## config.mk

```make
export PLATFORM = ihp-sg13g2
export DESIGN_NAME = parametrik_denetim_birimi
export DESIGN_NICKNAME = d
export VERILOG_FILES = /design/src/rtl/parametrik_denetim_birimi.sv
export SDC_FILE = /design/constraint.sdc
export NUM_CORES = 1
export LEC_CHECK = 0
export BUFFER_PORTS_ARGS = -buffer_cell sg13g2_buf_4
export CAP_MARGIN = 5
export CORE_MARGIN = 18
export CORE_UTILIZATION = 55
export CTS_CLUSTER_SIZE = 7
export DETAILED_ROUTE_END_ITERATION = 8
export PLACE_DENSITY = 0.87
export SYNTH_ARGS = -nofsm -noshare
export SYNTH_HDL_FRONTEND = slang
export SYNTH_SLANG_ARGS = --single-unit
```

## constraint.sdc

```tcl
create_clock -name clk_i -period 2.74 [get_ports clk_i]
set_input_delay 0.274 -clock clk_i [delete_from_list [all_inputs] [get_ports clk_i]]
set_output_delay 0.274 -clock clk_i [all_outputs]
set_load 0.05 [all_outputs]
```

## src/rtl/parametrik_denetim_birimi.sv

```systemverilog
// -----------------------------------------------------------------------------
// parametrik_denetim_birimi
//   Hazard/control unit for the GETIR -> COZ -> YURUT pipeline.
//   - Forwarding select for KAYNAK_SAYISI source operands against ILERI_ASAMA
//     producing stages (stage 0 = YURUT, youngest; higher index = older).
//   - Load-use stall: COZ/GETIR hold while the selected producer's result is
//     not yet available, and a bubble is pushed into YURUT.
//   - Misprediction flush. If it arrives while GETIR is not ready, the flush
//     is remembered until GETIR's next ready cycle.
//   - Startup stall of BASLANGIC_CEVRIM cycles (BASLAT) for cache valid-bit
//     clearing, then CALIS until reset.
//   - Saturating counter of hazard-stall cycles.
// Ports
//   clk_i, rst_ni                         clock, async active-low reset
//   gtr_yanlis_tahmin_i, gtr_hazir_i      misprediction, GETIR valid
//   gtr_durdur_o, gtr_bosalt_o            GETIR hold / flush
//   cyo_rs_adres_i, cyo_rs_gecerli_i      COZ source addresses / read-enables
//   cyo_yonlendir_kontrol_o               per-source select: 0 none, i+1 stage i
//   cyo_durdur_o, cyo_bosalt_o            COZ hold / flush
//   ileri_yaz_yazmac_i, ileri_rd_adres_i  producer write-enable / rd address
//   ileri_veri_hazir_i                    producer result available
//   yrt_hazir_i                           YURUT done (multi-cycle ops)
//   yrt_durdur_o, yrt_bosalt_o            YURUT hold / bubble
//   durum_o                               0 BASLAT, 1 CALIS
//   durma_sayac_o                         hazard-stall cycles, saturating
// -----------------------------------------------------------------------------
module parametrik_denetim_birimi #(
  parameter int ADRES_BIT        = 5,
  parameter int KAYNAK_SAYISI    = 2,
  parameter int ILERI_ASAMA      = 2,
  parameter int BASLANGIC_CEVRIM = 256,
  parameter int SAYAC_BIT        = 16,
  localparam int SEC_BIT         = $clog2(ILERI_ASAMA + 1)
) (
  input  logic                               clk_i,
  input  logic                               rst_ni,
  input  logic                               gtr_yanlis_tahmin_i,
  input  logic                               gtr_hazir_i,
  output logic                               gtr_durdur_o,
  output logic                               gtr_bosalt_o,
  input  logic [KAYNAK_SAYISI*ADRES_BIT-1:0] cyo_rs_adres_i,
  input  logic [KAYNAK_SAYISI-1:0]           cyo_rs_gecerli_i,
  output logic [KAYNAK_SAYISI*SEC_BIT-1:0]   cyo_yonlendir_kontrol_o,
  output logic                               cyo_durdur_o,
  output logic                               cyo_bosalt_o,
  input  logic [ILERI_ASAMA-1:0]             ileri_yaz_yazmac_i,
  input  logic [ILERI_ASAMA*ADRES_BIT-1:0]   ileri_rd_adres_i,
  input  logic [ILERI_ASAMA-1:0]             ileri_veri_hazir_i,
  input  logic                               yrt_hazir_i,
  output logic                               yrt_durdur_o,
  output logic                               yrt_bosalt_o,
  output logic                               durum_o,
  output logic [SAYAC_BIT-1:0]               durma_sayac_o
);

  localparam int                BS_BIT = (BASLANGIC_CEVRIM > 2) ? $clog2(BASLANGIC_CEVRIM) : 1;
  localparam logic [BS_BIT-1:0] BS_SON = BS_BIT'(BASLANGIC_CEVRIM - 1);

  typedef enum logic {
    BASLAT = 1'b0,
    CALIS  = 1'b1
  } durum_t;

  durum_t                             durum_q, durum_d;
  logic [BS_BIT-1:0]                  sayac_q;
  logic                               bekleyen_bosalt_q;
  logic [SAYAC_BIT-1:0]               durma_sayac_q;

  logic [KAYNAK_SAYISI*SEC_BIT-1:0]   yonlendir;
  logic [SEC_BIT-1:0]                 sec;
  logic                               sec_hazir;
  logic                               tehlike;
  logic                               baslat;
  logic                               bosalt;
  logic                               tehlike_etkin;

  // ---------------------------------------------------------------------------
  // State register
  // ---------------------------------------------------------------------------
  // NOTE: sequential state uses non-blocking assignments so every register
  // samples the pre-edge values regardless of statement order.
  always_ff @(posedge clk_i or negedge rst_ni) begin
    if (!rst_ni) begin
      durum_q           <= BASLAT;
      sayac_q           <= '0;
      bekleyen_bosalt_q <= 1'b0;
      durma_sayac_q     <= '0;
    end else begin
      durum_q <= durum_d;
      if (durum_q == BASLAT && sayac_q != BS_SON) begin
        sayac_q <= sayac_q + 1'b1;
      end
      // Remembered flush is only meaningful once running; during BASLAT the
      // pipeline is flushed unconditionally anyway.
      if (durum_q == CALIS) begin
        if (gtr_hazir_i) begin
          bekleyen_bosalt_q <= 1'b0;
        end else if (gtr_yanlis_tahmin_i) begin
          bekleyen_bosalt_q <= 1'b1;
        end
      end
      if (durum_q == CALIS && tehlike_etkin && durma_sayac_q != '1) begin
        durma_sayac_q <= durma_sayac_q + 1'b1;
      end
    end
  end

  // ---------------------------------------------------------------------------
  // Next-state logic
  // ---------------------------------------------------------------------------
  // NOTE: every always_comb output gets a default first so no path leaves a
  // signal unassigned, which would otherwise infer a latch.
  always_comb begin
    durum_d = durum_q;
    if (durum_q == BASLAT && sayac_q == BS_SON) begin
      durum_d = CALIS;
    end
  end

  // ---------------------------------------------------------------------------
  // Forwarding select and load-use detection.
  // Scanning from the oldest stage down lets the youngest match overwrite, so
  // the most recent producer wins even if its data is not ready yet; older
  // copies of the same register are stale.
  // ---------------------------------------------------------------------------
  always_comb begin
    yonlendir = '0;
    tehlike   = 1'b0;
    sec       = '0;
    sec_hazir = 1'b1;
    for (int k = 0; k < KAYNAK_SAYISI; k++) begin
      sec       = '0;
      sec_hazir = 1'b1;
      for (int i = ILERI_ASAMA - 1; i >= 0; i--) begin
        if (cyo_rs_gecerli_i[k] && ileri_yaz_yazmac_i[i] &&
            cyo_rs_adres_i[k*ADRES_BIT +: ADRES_BIT] == ileri_rd_adres_i[i*ADRES_BIT +: ADRES_BIT] &&
            cyo_rs_adres_i[k*ADRES_BIT +: ADRES_BIT] != '0) begin
          sec       = SEC_BIT'(i + 1);
          sec_hazir = ileri_veri_hazir_i[i];
        end
      end
      yonlendir[k*SEC_BIT +: SEC_BIT] = sec;
      if (!sec_hazir) begin
        tehlike = 1'b1;
      end
    end
  end

  // ---------------------------------------------------------------------------
  // Outputs. BASLAT forces every hold/flush; a flushed COZ instruction cannot
  // raise a stall. yrt_durdur_o follows GETIR because both share one memory
  // port.
  // ---------------------------------------------------------------------------
  always_comb begin
    baslat        = (durum_q == BASLAT);
    bosalt        = baslat | gtr_yanlis_tahmin_i | bekleyen_bosalt_q;
    tehlike_etkin = tehlike & ~bosalt;

    gtr_bosalt_o            = bosalt;
    cyo_bosalt_o            = bosalt;
    gtr_durdur_o            = baslat | ~gtr_hazir_i | ~yrt_hazir_i | tehlike_etkin;
    cyo_durdur_o            = baslat | ~gtr_hazir_i | ~yrt_hazir_i | tehlike_etkin;
    yrt_durdur_o            = baslat | ~gtr_hazir_i;
    yrt_bosalt_o            = ~baslat & tehlike_etkin & gtr_hazir_i & yrt_hazir_i;
    cyo_yonlendir_kontrol_o = baslat ? '0 : yonlendir;
    durum_o                 = ~baslat;
    durma_sayac_o           = durma_sayac_q;
  end

endmodule
```

==> flow_summary.toml, run 1 <==
[setup_path]
path_max_fanout = 4
cp-end-kind = "primary output"
cp-start-kind = "primary input"
reg2reg_from = "durma_sayac_o[2]"
cp.required_ns = 2.47
worstSetupPathType = "primary input to primary output"
worstPathArrival_ns = 1.52
critPathSlowestCell = "nand4_1"
startpoint = "cyo_rs_adres_i[1]"
slowest_delay_ns = 0.25
crit_chain = "buf_4 > xor2_1 > nor4_2 > nand4_1 > a22oi_1 > o21ai_1 > nand2_1 > nand4_1 > buf_4"

[cts]
clk_pin_slew_ns = 0.04
cts_tree = "built"
cts_resized = 0
clockBufferDepth = 2
cts_buffers = 5
cts_setup_buffers = 0
cts.sinks = 26
clk_latency_ns = 0.20
htree_levels = 2
cts-root-buf = "buf_4"
postCtsHoldBufs = 0

[synthesis]
synthCells = 150
seq_area_frac_synth_pct = 46.8
synth.area.top_cells = "dfrbpq_1 47%, xnor2_1 14%, xor2_1 7.5%"
synthFlopType = "dfrbpq_1"
yosysTopAreaCell = "dfrbpq_1"
postSynthRegisterBits = 26
synthDistinctLibCells = 25
syn_nets = 181
yosys-top-cells-count = "26 x dfrbpq_1, 26 x xnor2_1, 14 x xor2_1, 11 x nand4_1"
syn_area_mm2 = 0.00272
synth_top_cell_area_share_pct = 46.8
syn_area_per_cell_um2 = 18.1
synth_warnings = 1

[detailed_routing]
firstDrtPassIters = 4
wl_metal3_um = 2210
wl_metal2_um = 3530
route.detailed.drc = 0
wl_per_cell_um = 27.4
wl_um = 5880
ant_nets = 0
drt_iter0_markers = 74
via_count = 1301
dr_wl_metal4_um = 148
viasPerCell = 6.05

[run_status]
status = "complete, no violations"

[global_route]
grtUsageTotal_pct = 7.65
grt_pass1_vias = 1335
antenna_found_initial = 0
grt_overflow = 0
grt_pass1_wl_um = 9220
grt_start_max_net_pins = 9

[floorplanning]
die_w_um = 106
core_area_mm2 = 0.00477
fp.dieH_um = 106
tap-cell-count = 0
start_util_pct = 57.1
core.rowCount = 18
ios = 58
die-area_mm2 = 0.0113

[timing]
min_period_ns = 1.79
drv_fanout = 0
setup_tns_ns = 0
drv_slew = 0
finalSetupViolations = 0
hold_viol_final = 0
clock_skew_ns = 0.00369
rsz0062_at_grt = "false"
slew_headroom_pct = 89.5
tightest_slew_ns = 0.263
finalCritPeriodShare_pct = 65.5
max_freq_mhz = 557

[hold_path]
hold_path.startpoint = "gtr_hazir_i"
hp-class = "primary input to flip-flop"

[finish]
antennaDiodeCount = 0
areaGrowthSynthToFinish_pct = 32.8
drive_gt1_share_pct = 30.2
finalNetCount = 246
nFillCells = 208
finalNonFillerCells = 215

[power]
power_density_mw_per_mm2 = 197
leakagePower_nw = 100
ir_drop_uv = 1960

[placed_design]
dp_cells = 208
dp_hpwl_um = 5070
io_buffer_count = 57
place.gp.congestion = 0.478

[run]
cap_viol_max_count = 0
-- critical path, delay by kind of cell --
kind | cells | cell delay [ns]
AOI/OAI and AO/OA | 2 | 0.24
xor gates and xnor gates | 1 | 0.10
buffers and inverters | 2 | 0.23
and+or+nand+nor | 4 | 0.67
-- cell usage in the layout, fill, tap and decap left out --
cell type  count
nand2b_1       3
a22oi_1        1
dfrbpq_1      26
inv_1          5
xor2_1        14
nand4_1       11
nand2_1        9
nand3_1        9
and4_1         6
mux2_1         1
buf_4         62
nor4_2         2
xnor2_1       26
and2_1         9
nor3_2         1
o21ai_1        1
nor2_1         6
and3_1         4
a21o_1         3
nor4_1         4
a21oi_1        4
buf_1          7
nor3_1         1
-- through the flow --
stage	setup WS [ns]	hold slack [ns]	area (µm²)	total power, mW	util, %
6_report	0.946	0.243	3610	0.713	75.8
5_1_grt	0.838	0.241	3610	0.732	75.8
4_1_cts	0.974	0.236	3610	0.715	75.8
3_5_place_dp	0.857	0.275	3530	0.570	74.0
3_3_place_gp	0.966	0.271	3530	0.569	74.0
2_1_floorplan	0.603	0.259	2720	0.532	-
-- layout make-up --
cell class | instances | area (µm²) | area share [%]
Multi-Input combinational cell | 115 | 1360 | 37.7
Inverter | 3 | 16.3 | 0.452
Clock inverter | 2 | 10.9 | 0.301
Sequential cell | 26 | 1270 | 35.2
Clock buffer | 5 | 72.6 | 2.01
Timing Repair Buffer | 64 | 878 | 24.3
-- cells by family after synthesis --
family                    Yosys count  synth area share [%]
and+or+nand+nor                    65                  24.6
xor gates and xnor gates           40                  21.3
DFF                                26                  46.8
AOI/OAI and AO/OA                   9                  3.47
buffers and inverters               9                  3.13
muxes                               1                 0.667
-- registers in the layout (all words and copies together), names as in the netlist --
register	cells
durma_sayac_o	16
durum_o	1
sayac_q	8
bekleyen_bosalt_q	1
-- worst paths after layout --
| kind | slack (ns) | to | cells past startpoint |
|---|---|---|---|
| setup / recovery | 0.95 | cyo_durdur_o | 9 |
| hold / removal | 0.24 | bekleyen_bosalt_q | 2 |
| setup reg to reg | 1.23 | durma_sayac_o[3] | 8 |
| hold reg to reg | 0.29 | sayac_q[2] | 1 |
| max in group asynchronous | 2.18 | durma_sayac_o[12] | 2 |
| min in group asynchronous | 0.28 | durma_sayac_o[1] | 1 |
-- power breakdown --
group | total (mW) | switching, mW | internal (mW)
sequential | 0.506 | 0.000123 | 0.506
clock | 0.149 | 0.0795 | 0.0696
combinational | 0.0580 | 0.0250 | 0.0330
-- layer usage --
| layer | vias to the layer above | part of all wire [%] | track usage [%] |
|---|---|---|---|
| Metal5 | - | 0 | 0 |
| Metal4 | 0 | 2.5 | 0 |
| Metal3 | 32 | 38 | 10.4 |
| Metal2 | 597 | 60 | 21.6 |
| Metal1 | 672 | - | - |
Power figures use the tool's default switching activity.
==> run 2: changes to the inputs <==
--- a/config.mk
+++ b/config.mk
@@ -8,10 +8,10 @@
 export BUFFER_PORTS_ARGS = -buffer_cell sg13g2_buf_4
 export CAP_MARGIN = 5
 export CORE_MARGIN = 18
-export CORE_UTILIZATION = 55
+export CORE_UTILIZATION = 46
 export CTS_CLUSTER_SIZE = 7
 export DETAILED_ROUTE_END_ITERATION = 8
-export PLACE_DENSITY = 0.87
+export PLACE_DENSITY = 0.77
 export SYNTH_ARGS = -nofsm -noshare
 export SYNTH_HDL_FRONTEND = slang
 export SYNTH_SLANG_ARGS = --single-unit
==> constraint.sdc (replaced) <==
create_clock -name clk_i -period 1.56 [get_ports clk_i]
set_input_delay 0.156 -clock clk_i [delete_from_list [all_inputs] [get_ports clk_i]]
set_output_delay 0.156 -clock clk_i [all_outputs]
set_load 0.05 [all_outputs]
==> flow_summary.toml, run 2 (synthesis gave the netlist of run 1 again) <==
[placed_design]
dp_hpwl_um = 4890
place.gp.congestion = 0.606
io_buffer_count = 57

[timing]
drv_slew = 0
clock_skew_ns = 0.00418
slew_headroom_pct = 89.4
drv_fanout = 0
rsz0062_at_grt = "true"
tightest_slew_ns = 0.265
setup_tns_ns = 0
finalSetupViolations = 0
max_freq_mhz = 683
min_period_ns = 1.46
hold_viol_final = 0
finalCritPeriodShare_pct = 93.9

[detailed_routing]
ant_nets = 0
viasPerCell = 5.65
drt_iter0_markers = 70
wl_um = 5770
route.detailed.drc = 0
firstDrtPassIters = 4
via_count = 1259
wl_per_cell_um = 25.9

[setup_path]
crit_top_cell = "buf_4"
worstSetupPathType = "primary input to primary output"
cp-start-kind = "primary input"
crit_family = "simple AND/OR/NAND/NOR gates"
slowest_delay_ns = 0.16
worstPathArrival_ns = 1.31
cp-end-kind = "primary output"
crit_chain = "buf_4 > xor2_1 > nor4_2 > nand4_1 > buf_1 > a21o_1 > o21ai_1 > buf_8 > and4_1 > buf_4"
cp.required_ns = 1.40
critPathSlowestCell = "and4_1"
path_buf_inv = 4
path_max_fanout = 5

[power]
power_density_mw_per_mm2 = 335
combPwrFrac_pct = 8.8
p_clk_share_pct = 20.5
ir_drop_uv = 2670
internal_power_mw = 1.07
leakagePower_nw = 154
p_sw_uw = 182
p_seq_share_pct = 70.7
swShare_pct = 14.5

[finish]
multi_input_area_mm2 = 0.00139
final_cell_mix = "61 x buf_4, 26 x xnor2_1, 25 x dfrbpq_1, 14 x xor2_1, 13 x buf_1"
fin_util_pct = 65.0
largest_reg_flops = 16
drive_gt1_share_pct = 32.3
nFillCells = 287
final_common_cell = "buf_4"
antennaDiodeCount = 0
register_area_mm2 = 0.00128
finalNetCount = 254
areaGrowthSynthToFinish_pct = 37.8

[global_route]
grt_start_max_net_pins = 9
antenna_found_initial = 0
grtUsageTotal_pct = 6.54
grt_overflow = 0
grt_pass1_wl_um = 9260
grt_pass1_vias = 1384

[cts]
clk_latency_ns = 0.19
cts_tree = "built"
cts_buffers = 5
cts-root-buf = "buf_4"
postCtsHoldBufs = 0
cts.sinks = 26
clockBufferDepth = 2
clk_pin_slew_ns = 0.05
htree_levels = 2

[floorplanning]
die_w_um = 113
ios = 58
core_area_mm2 = 0.00577
tap-cell-count = 0
start_util_pct = 47.2
core.rowCount = 20
fp.dieH_um = 113
die-area_mm2 = 0.0128

[run_status]
status = "complete, no violations"

[hold_path]
hp-class = "primary input to flip-flop"

[run]
cap_viol_max_count = 0
==> run 2: cell count changes in the layout (fill, tap and decap cells not counted) <==
cell / change
buf_1: +6
nor4_1: -2
nor4_2: +2
and2_1: -1
and2_2: +1
buf_16: +1
buf_2: +1
buf_4: -1
buf_8: +1
dfrbpq_1: -1
dfrbpq_2: +1
nand2_1: -1
nand2_2: +1
==> run 2: what timing repair did <==
item                                    in CTS  in global routing
endpoints found under the setup margin       0                  5
gates resized for setup                      0                  6
setup buffers                                0                  3
==> run 2: stage by stage <==
| stage | cells | hold slack [ns] | total power [mW] | setup slack [ns] | area [µm²] |
|---|---|---|---|---|---|
| CTS | 220 | 0.129 | 1.26 | 0.0540 | 3670 |
| finish | 223 | 0.142 | 1.26 | 0.0952 | 3750 |
| global route | 223 | 0.128 | 1.29 | -0.0105 | 3750 |
| detailed placement | 213 | 0.274 | 1.00 | 0.000994 | 3590 |
| floorplan | 150 | 0.228 | 0.934 | -0.249 | 2730 |
| global placement | 213 | 0.269 | 1.00 | 0.0384 | 3590 |
==> run 2: final timing paths <==
check                           slack (ns)           endpoint               from  depth (start not counted)
worst max-delay path                   0.1       yrt_bosalt_o  cyo_rs_adres_i[8]                         10
worst min-delay path                  0.14  bekleyen_bosalt_q        gtr_hazir_i                          2
max in group asynchronous             1.00  durma_sayac_o[14]             rst_ni                          3
worst min register to register        0.28         sayac_q[2]         sayac_q[2]                          1
worst max register to register        0.12  durma_sayac_o[14]   durma_sayac_o[0]                          7
min in group asynchronous             0.17   durma_sayac_o[3]             rst_ni                          1
==> run 2: final cells by class <==
type                       instances  area share [%]
inverter                           3           0.435
clock inverter                     2           0.290
multi-input combinational        115            37.1
sequential                        26            34.0
clock buffer                       5            1.94
timing repair buffer              72            26.3
==> run 2: power groups by stage <==
stage          Combinational (mW)  Sequential, mW  Clock (mW)
4_1_cts                     0.104           0.888       0.269
2_1_floorplan              0.0328           0.902           0
3_5_place_dp                0.104           0.901           0
5_1_grt                     0.119           0.887       0.286
6_report                    0.110           0.888       0.257
3_3_place_gp                0.100           0.901           0
==> run 2: per-layer routing <==
metal   GRT usage, %  vias up  wire, µm
Metal3          10.3       16      2590
Metal2          16.6      555      3060
Metal1             -      688         -
Metal5             0        -         0
Metal4         0.114        0       119
==> run 3: changes to the inputs <==
--- a/config.mk
+++ b/config.mk
@@ -7,11 +7,14 @@
 export LEC_CHECK = 0
 export BUFFER_PORTS_ARGS = -buffer_cell sg13g2_buf_4
 export CAP_MARGIN = 5
+export CELL_PAD_IN_SITES_DETAIL_PLACEMENT = 0
+export CELL_PAD_IN_SITES_GLOBAL_PLACEMENT = 1
 export CORE_MARGIN = 18
-export CORE_UTILIZATION = 46
+export CORE_UTILIZATION = 36
 export CTS_CLUSTER_SIZE = 7
 export DETAILED_ROUTE_END_ITERATION = 8
-export PLACE_DENSITY = 0.77
+export GPL_TIMING_DRIVEN = 0
+export PLACE_DENSITY_LB_ADDON = 0.1
 export SYNTH_ARGS = -nofsm -noshare
 export SYNTH_HDL_FRONTEND = slang
 export SYNTH_SLANG_ARGS = --single-unit
==> flow_summary.toml, run 3 (synthesis gave the netlist of run 1 again) <==
[run_status]
status = "complete, but fails checks"
violations = "negative setup slack"

[setup_path]
worstPathArrival_ns = 1.42
cp-start-kind = "primary input"
worstSetupPathType = "primary input to primary output"
reg2reg_slack_ns = 0.07
path_max_fanout = 4
cp.required_ns = 1.40
cp-end-kind = "primary output"

[cts]
cts_buffers = 5
clk_latency_ns = 0.19
cts-root-buf = "buf_4"
postCtsHoldBufs = 0
cts.sinks = 26
clk_pin_slew_ns = 0.05
htree_levels = 2
clockBufferDepth = 2
cts_tree = "built"

[global_route]
grt_start_max_net_pins = 9
grt_pass1_wl_um = 10100
antenna_found_initial = 0
grt_pass1_vias = 1491
grtUsageTotal_pct = 5.80
grt_overflow = 0

[floorplanning]
die_w_um = 123
start_util_pct = 37.9
core_area_mm2 = 0.00719
core.rowCount = 22
tap-cell-count = 0
ios = 58
fp.dieH_um = 123
die-area_mm2 = 0.0151

[power]
combPwrFrac_pct = 9.1
p_seq_share_pct = 70.0
ir_drop_uv = 3080
swShare_pct = 14.7
internal_power_mw = 1.08
p_sw_uw = 187
power_density_mw_per_mm2 = 316
finalPower_mw = 1.27
p_clk_share_pct = 20.9
leakagePower_nw = 228

[detailed_routing]
wl_um = 6140
ant_nets = 0
drt_iter0_markers = 85
viasPerCell = 5.67
route.detailed.drc = 0
firstDrtPassIters = 4
via_count = 1343
wl_per_cell_um = 25.9

[timing]
slew_headroom_pct = 88.3
clock_skew_ns = 0.00308
finalCritPeriodShare_pct = 101
rsz0062_at_grt = "true"
tightest_slew_ns = 0.294
drv_fanout = 0
min_period_ns = 1.58
finalSetupViolations = 3
hold_viol_final = 0
max_freq_mhz = 634
drv_slew = 0
setup_tns_ns = -0.0239
worst_slack_ns = -0.0185

[placed_design]
place.gp.congestion = 0.571
io_buffer_count = 57
dp_hpwl_um = 4890
dp_cells = 214
place_ws_ns = -0.266

[finish]
final_common_cell = "buf_4"
drive_gt1_share_pct = 32.9
antennaDiodeCount = 0
areaGrowthSynthToFinish_pct = 47.3
final_cell_mix = "55 x buf_4, 26 x xnor2_1, 26 x dfrbpq_1, 21 x buf_1, 14 x xor2_1"
fin_util_pct = 55.8
finalNetCount = 268
finalNonFillerCells = 237
largest_reg_flops = 16

[hold_path]
hp-class = "primary input to flip-flop"

[run]
cap_viol_max_count = 0
## run 3: worst paths after layout
check / startpoint / to / cells past startpoint
max: ileri_rd_adres_i[1] / gtr_durdur_o / 13
min: gtr_hazir_i / bekleyen_bosalt_q / 2
max reg2reg: durma_sayac_o[2] / durma_sayac_o[14] / 7
min reg2reg: sayac_q[2] / sayac_q[2] / 1
max in group asynchronous: rst_ni / durma_sayac_o[11] / 3
min in group asynchronous: rst_ni / sayac_q[7] / 2
## run 3: repair_timing
action                                  in CTS  in global routing
pin swaps                                   10                  4
resized for setup                           21                  3
endpoints found under the setup margin      11                 17
setup buffers                               17                  4
## run 3: power by group through the flow
stage / registers, mW / clock network, mW / logic [mW]
3_3_place_gp: 0.900 / 0 / 0.0985
5_1_grt: 0.887 / 0.296 / 0.124
3_5_place_dp: 0.900 / 0 / 0.102
6_report: 0.888 / 0.265 / 0.115
4_1_cts: 0.888 / 0.274 / 0.113
2_1_floorplan: 0.902 / 0 / 0.0328
## run 3: stage by stage
stage	hold slack (ns)	area (µm²)
6_report	0.119	4010
3_5_place_dp	0.282	3610
4_1_cts	0.113	3970
2_1_floorplan	0.228	2730
3_3_place_gp	0.270	3560
5_1_grt	0.115	4010
## run 3: area by class of cell
type	instances	area (µm²)
fillers	405	3180
multi-input cells	115	1390
flip-flops and latches	26	1270
repair buffers	81	1190
clock buffers	5	72.6
plain buffers	5	52.6
inverters	3	18.1
clock inverters	2	10.9
## run 3: worst max-delay path, cell delays in order
cell,delay (ns)
buf_16,0.06
xor2_1,0.11
nor4_2,0.17
nand4_1,0.18
buf_1,0.11
a21o_1,0.11
o21ai_1,0.04
buf_4,0.13
buf_16,0.07
nand2_2,0.04
nand4_1,0.05
buf_4,0.11
buf_16,0.08
## run 3: routing by layer
metal | vias up | share of wire [%] | wire length (µm) | GRT usage (%)
Metal5 | - | 0 | 0 | 0
Metal2 | 598 | 57 | 3500 | 15.3
Metal4 | 0 | 1.5 | 90 | 0
Metal1 | 721 | - | - | -
Metal3 | 24 | 41 | 2550 | 8.77
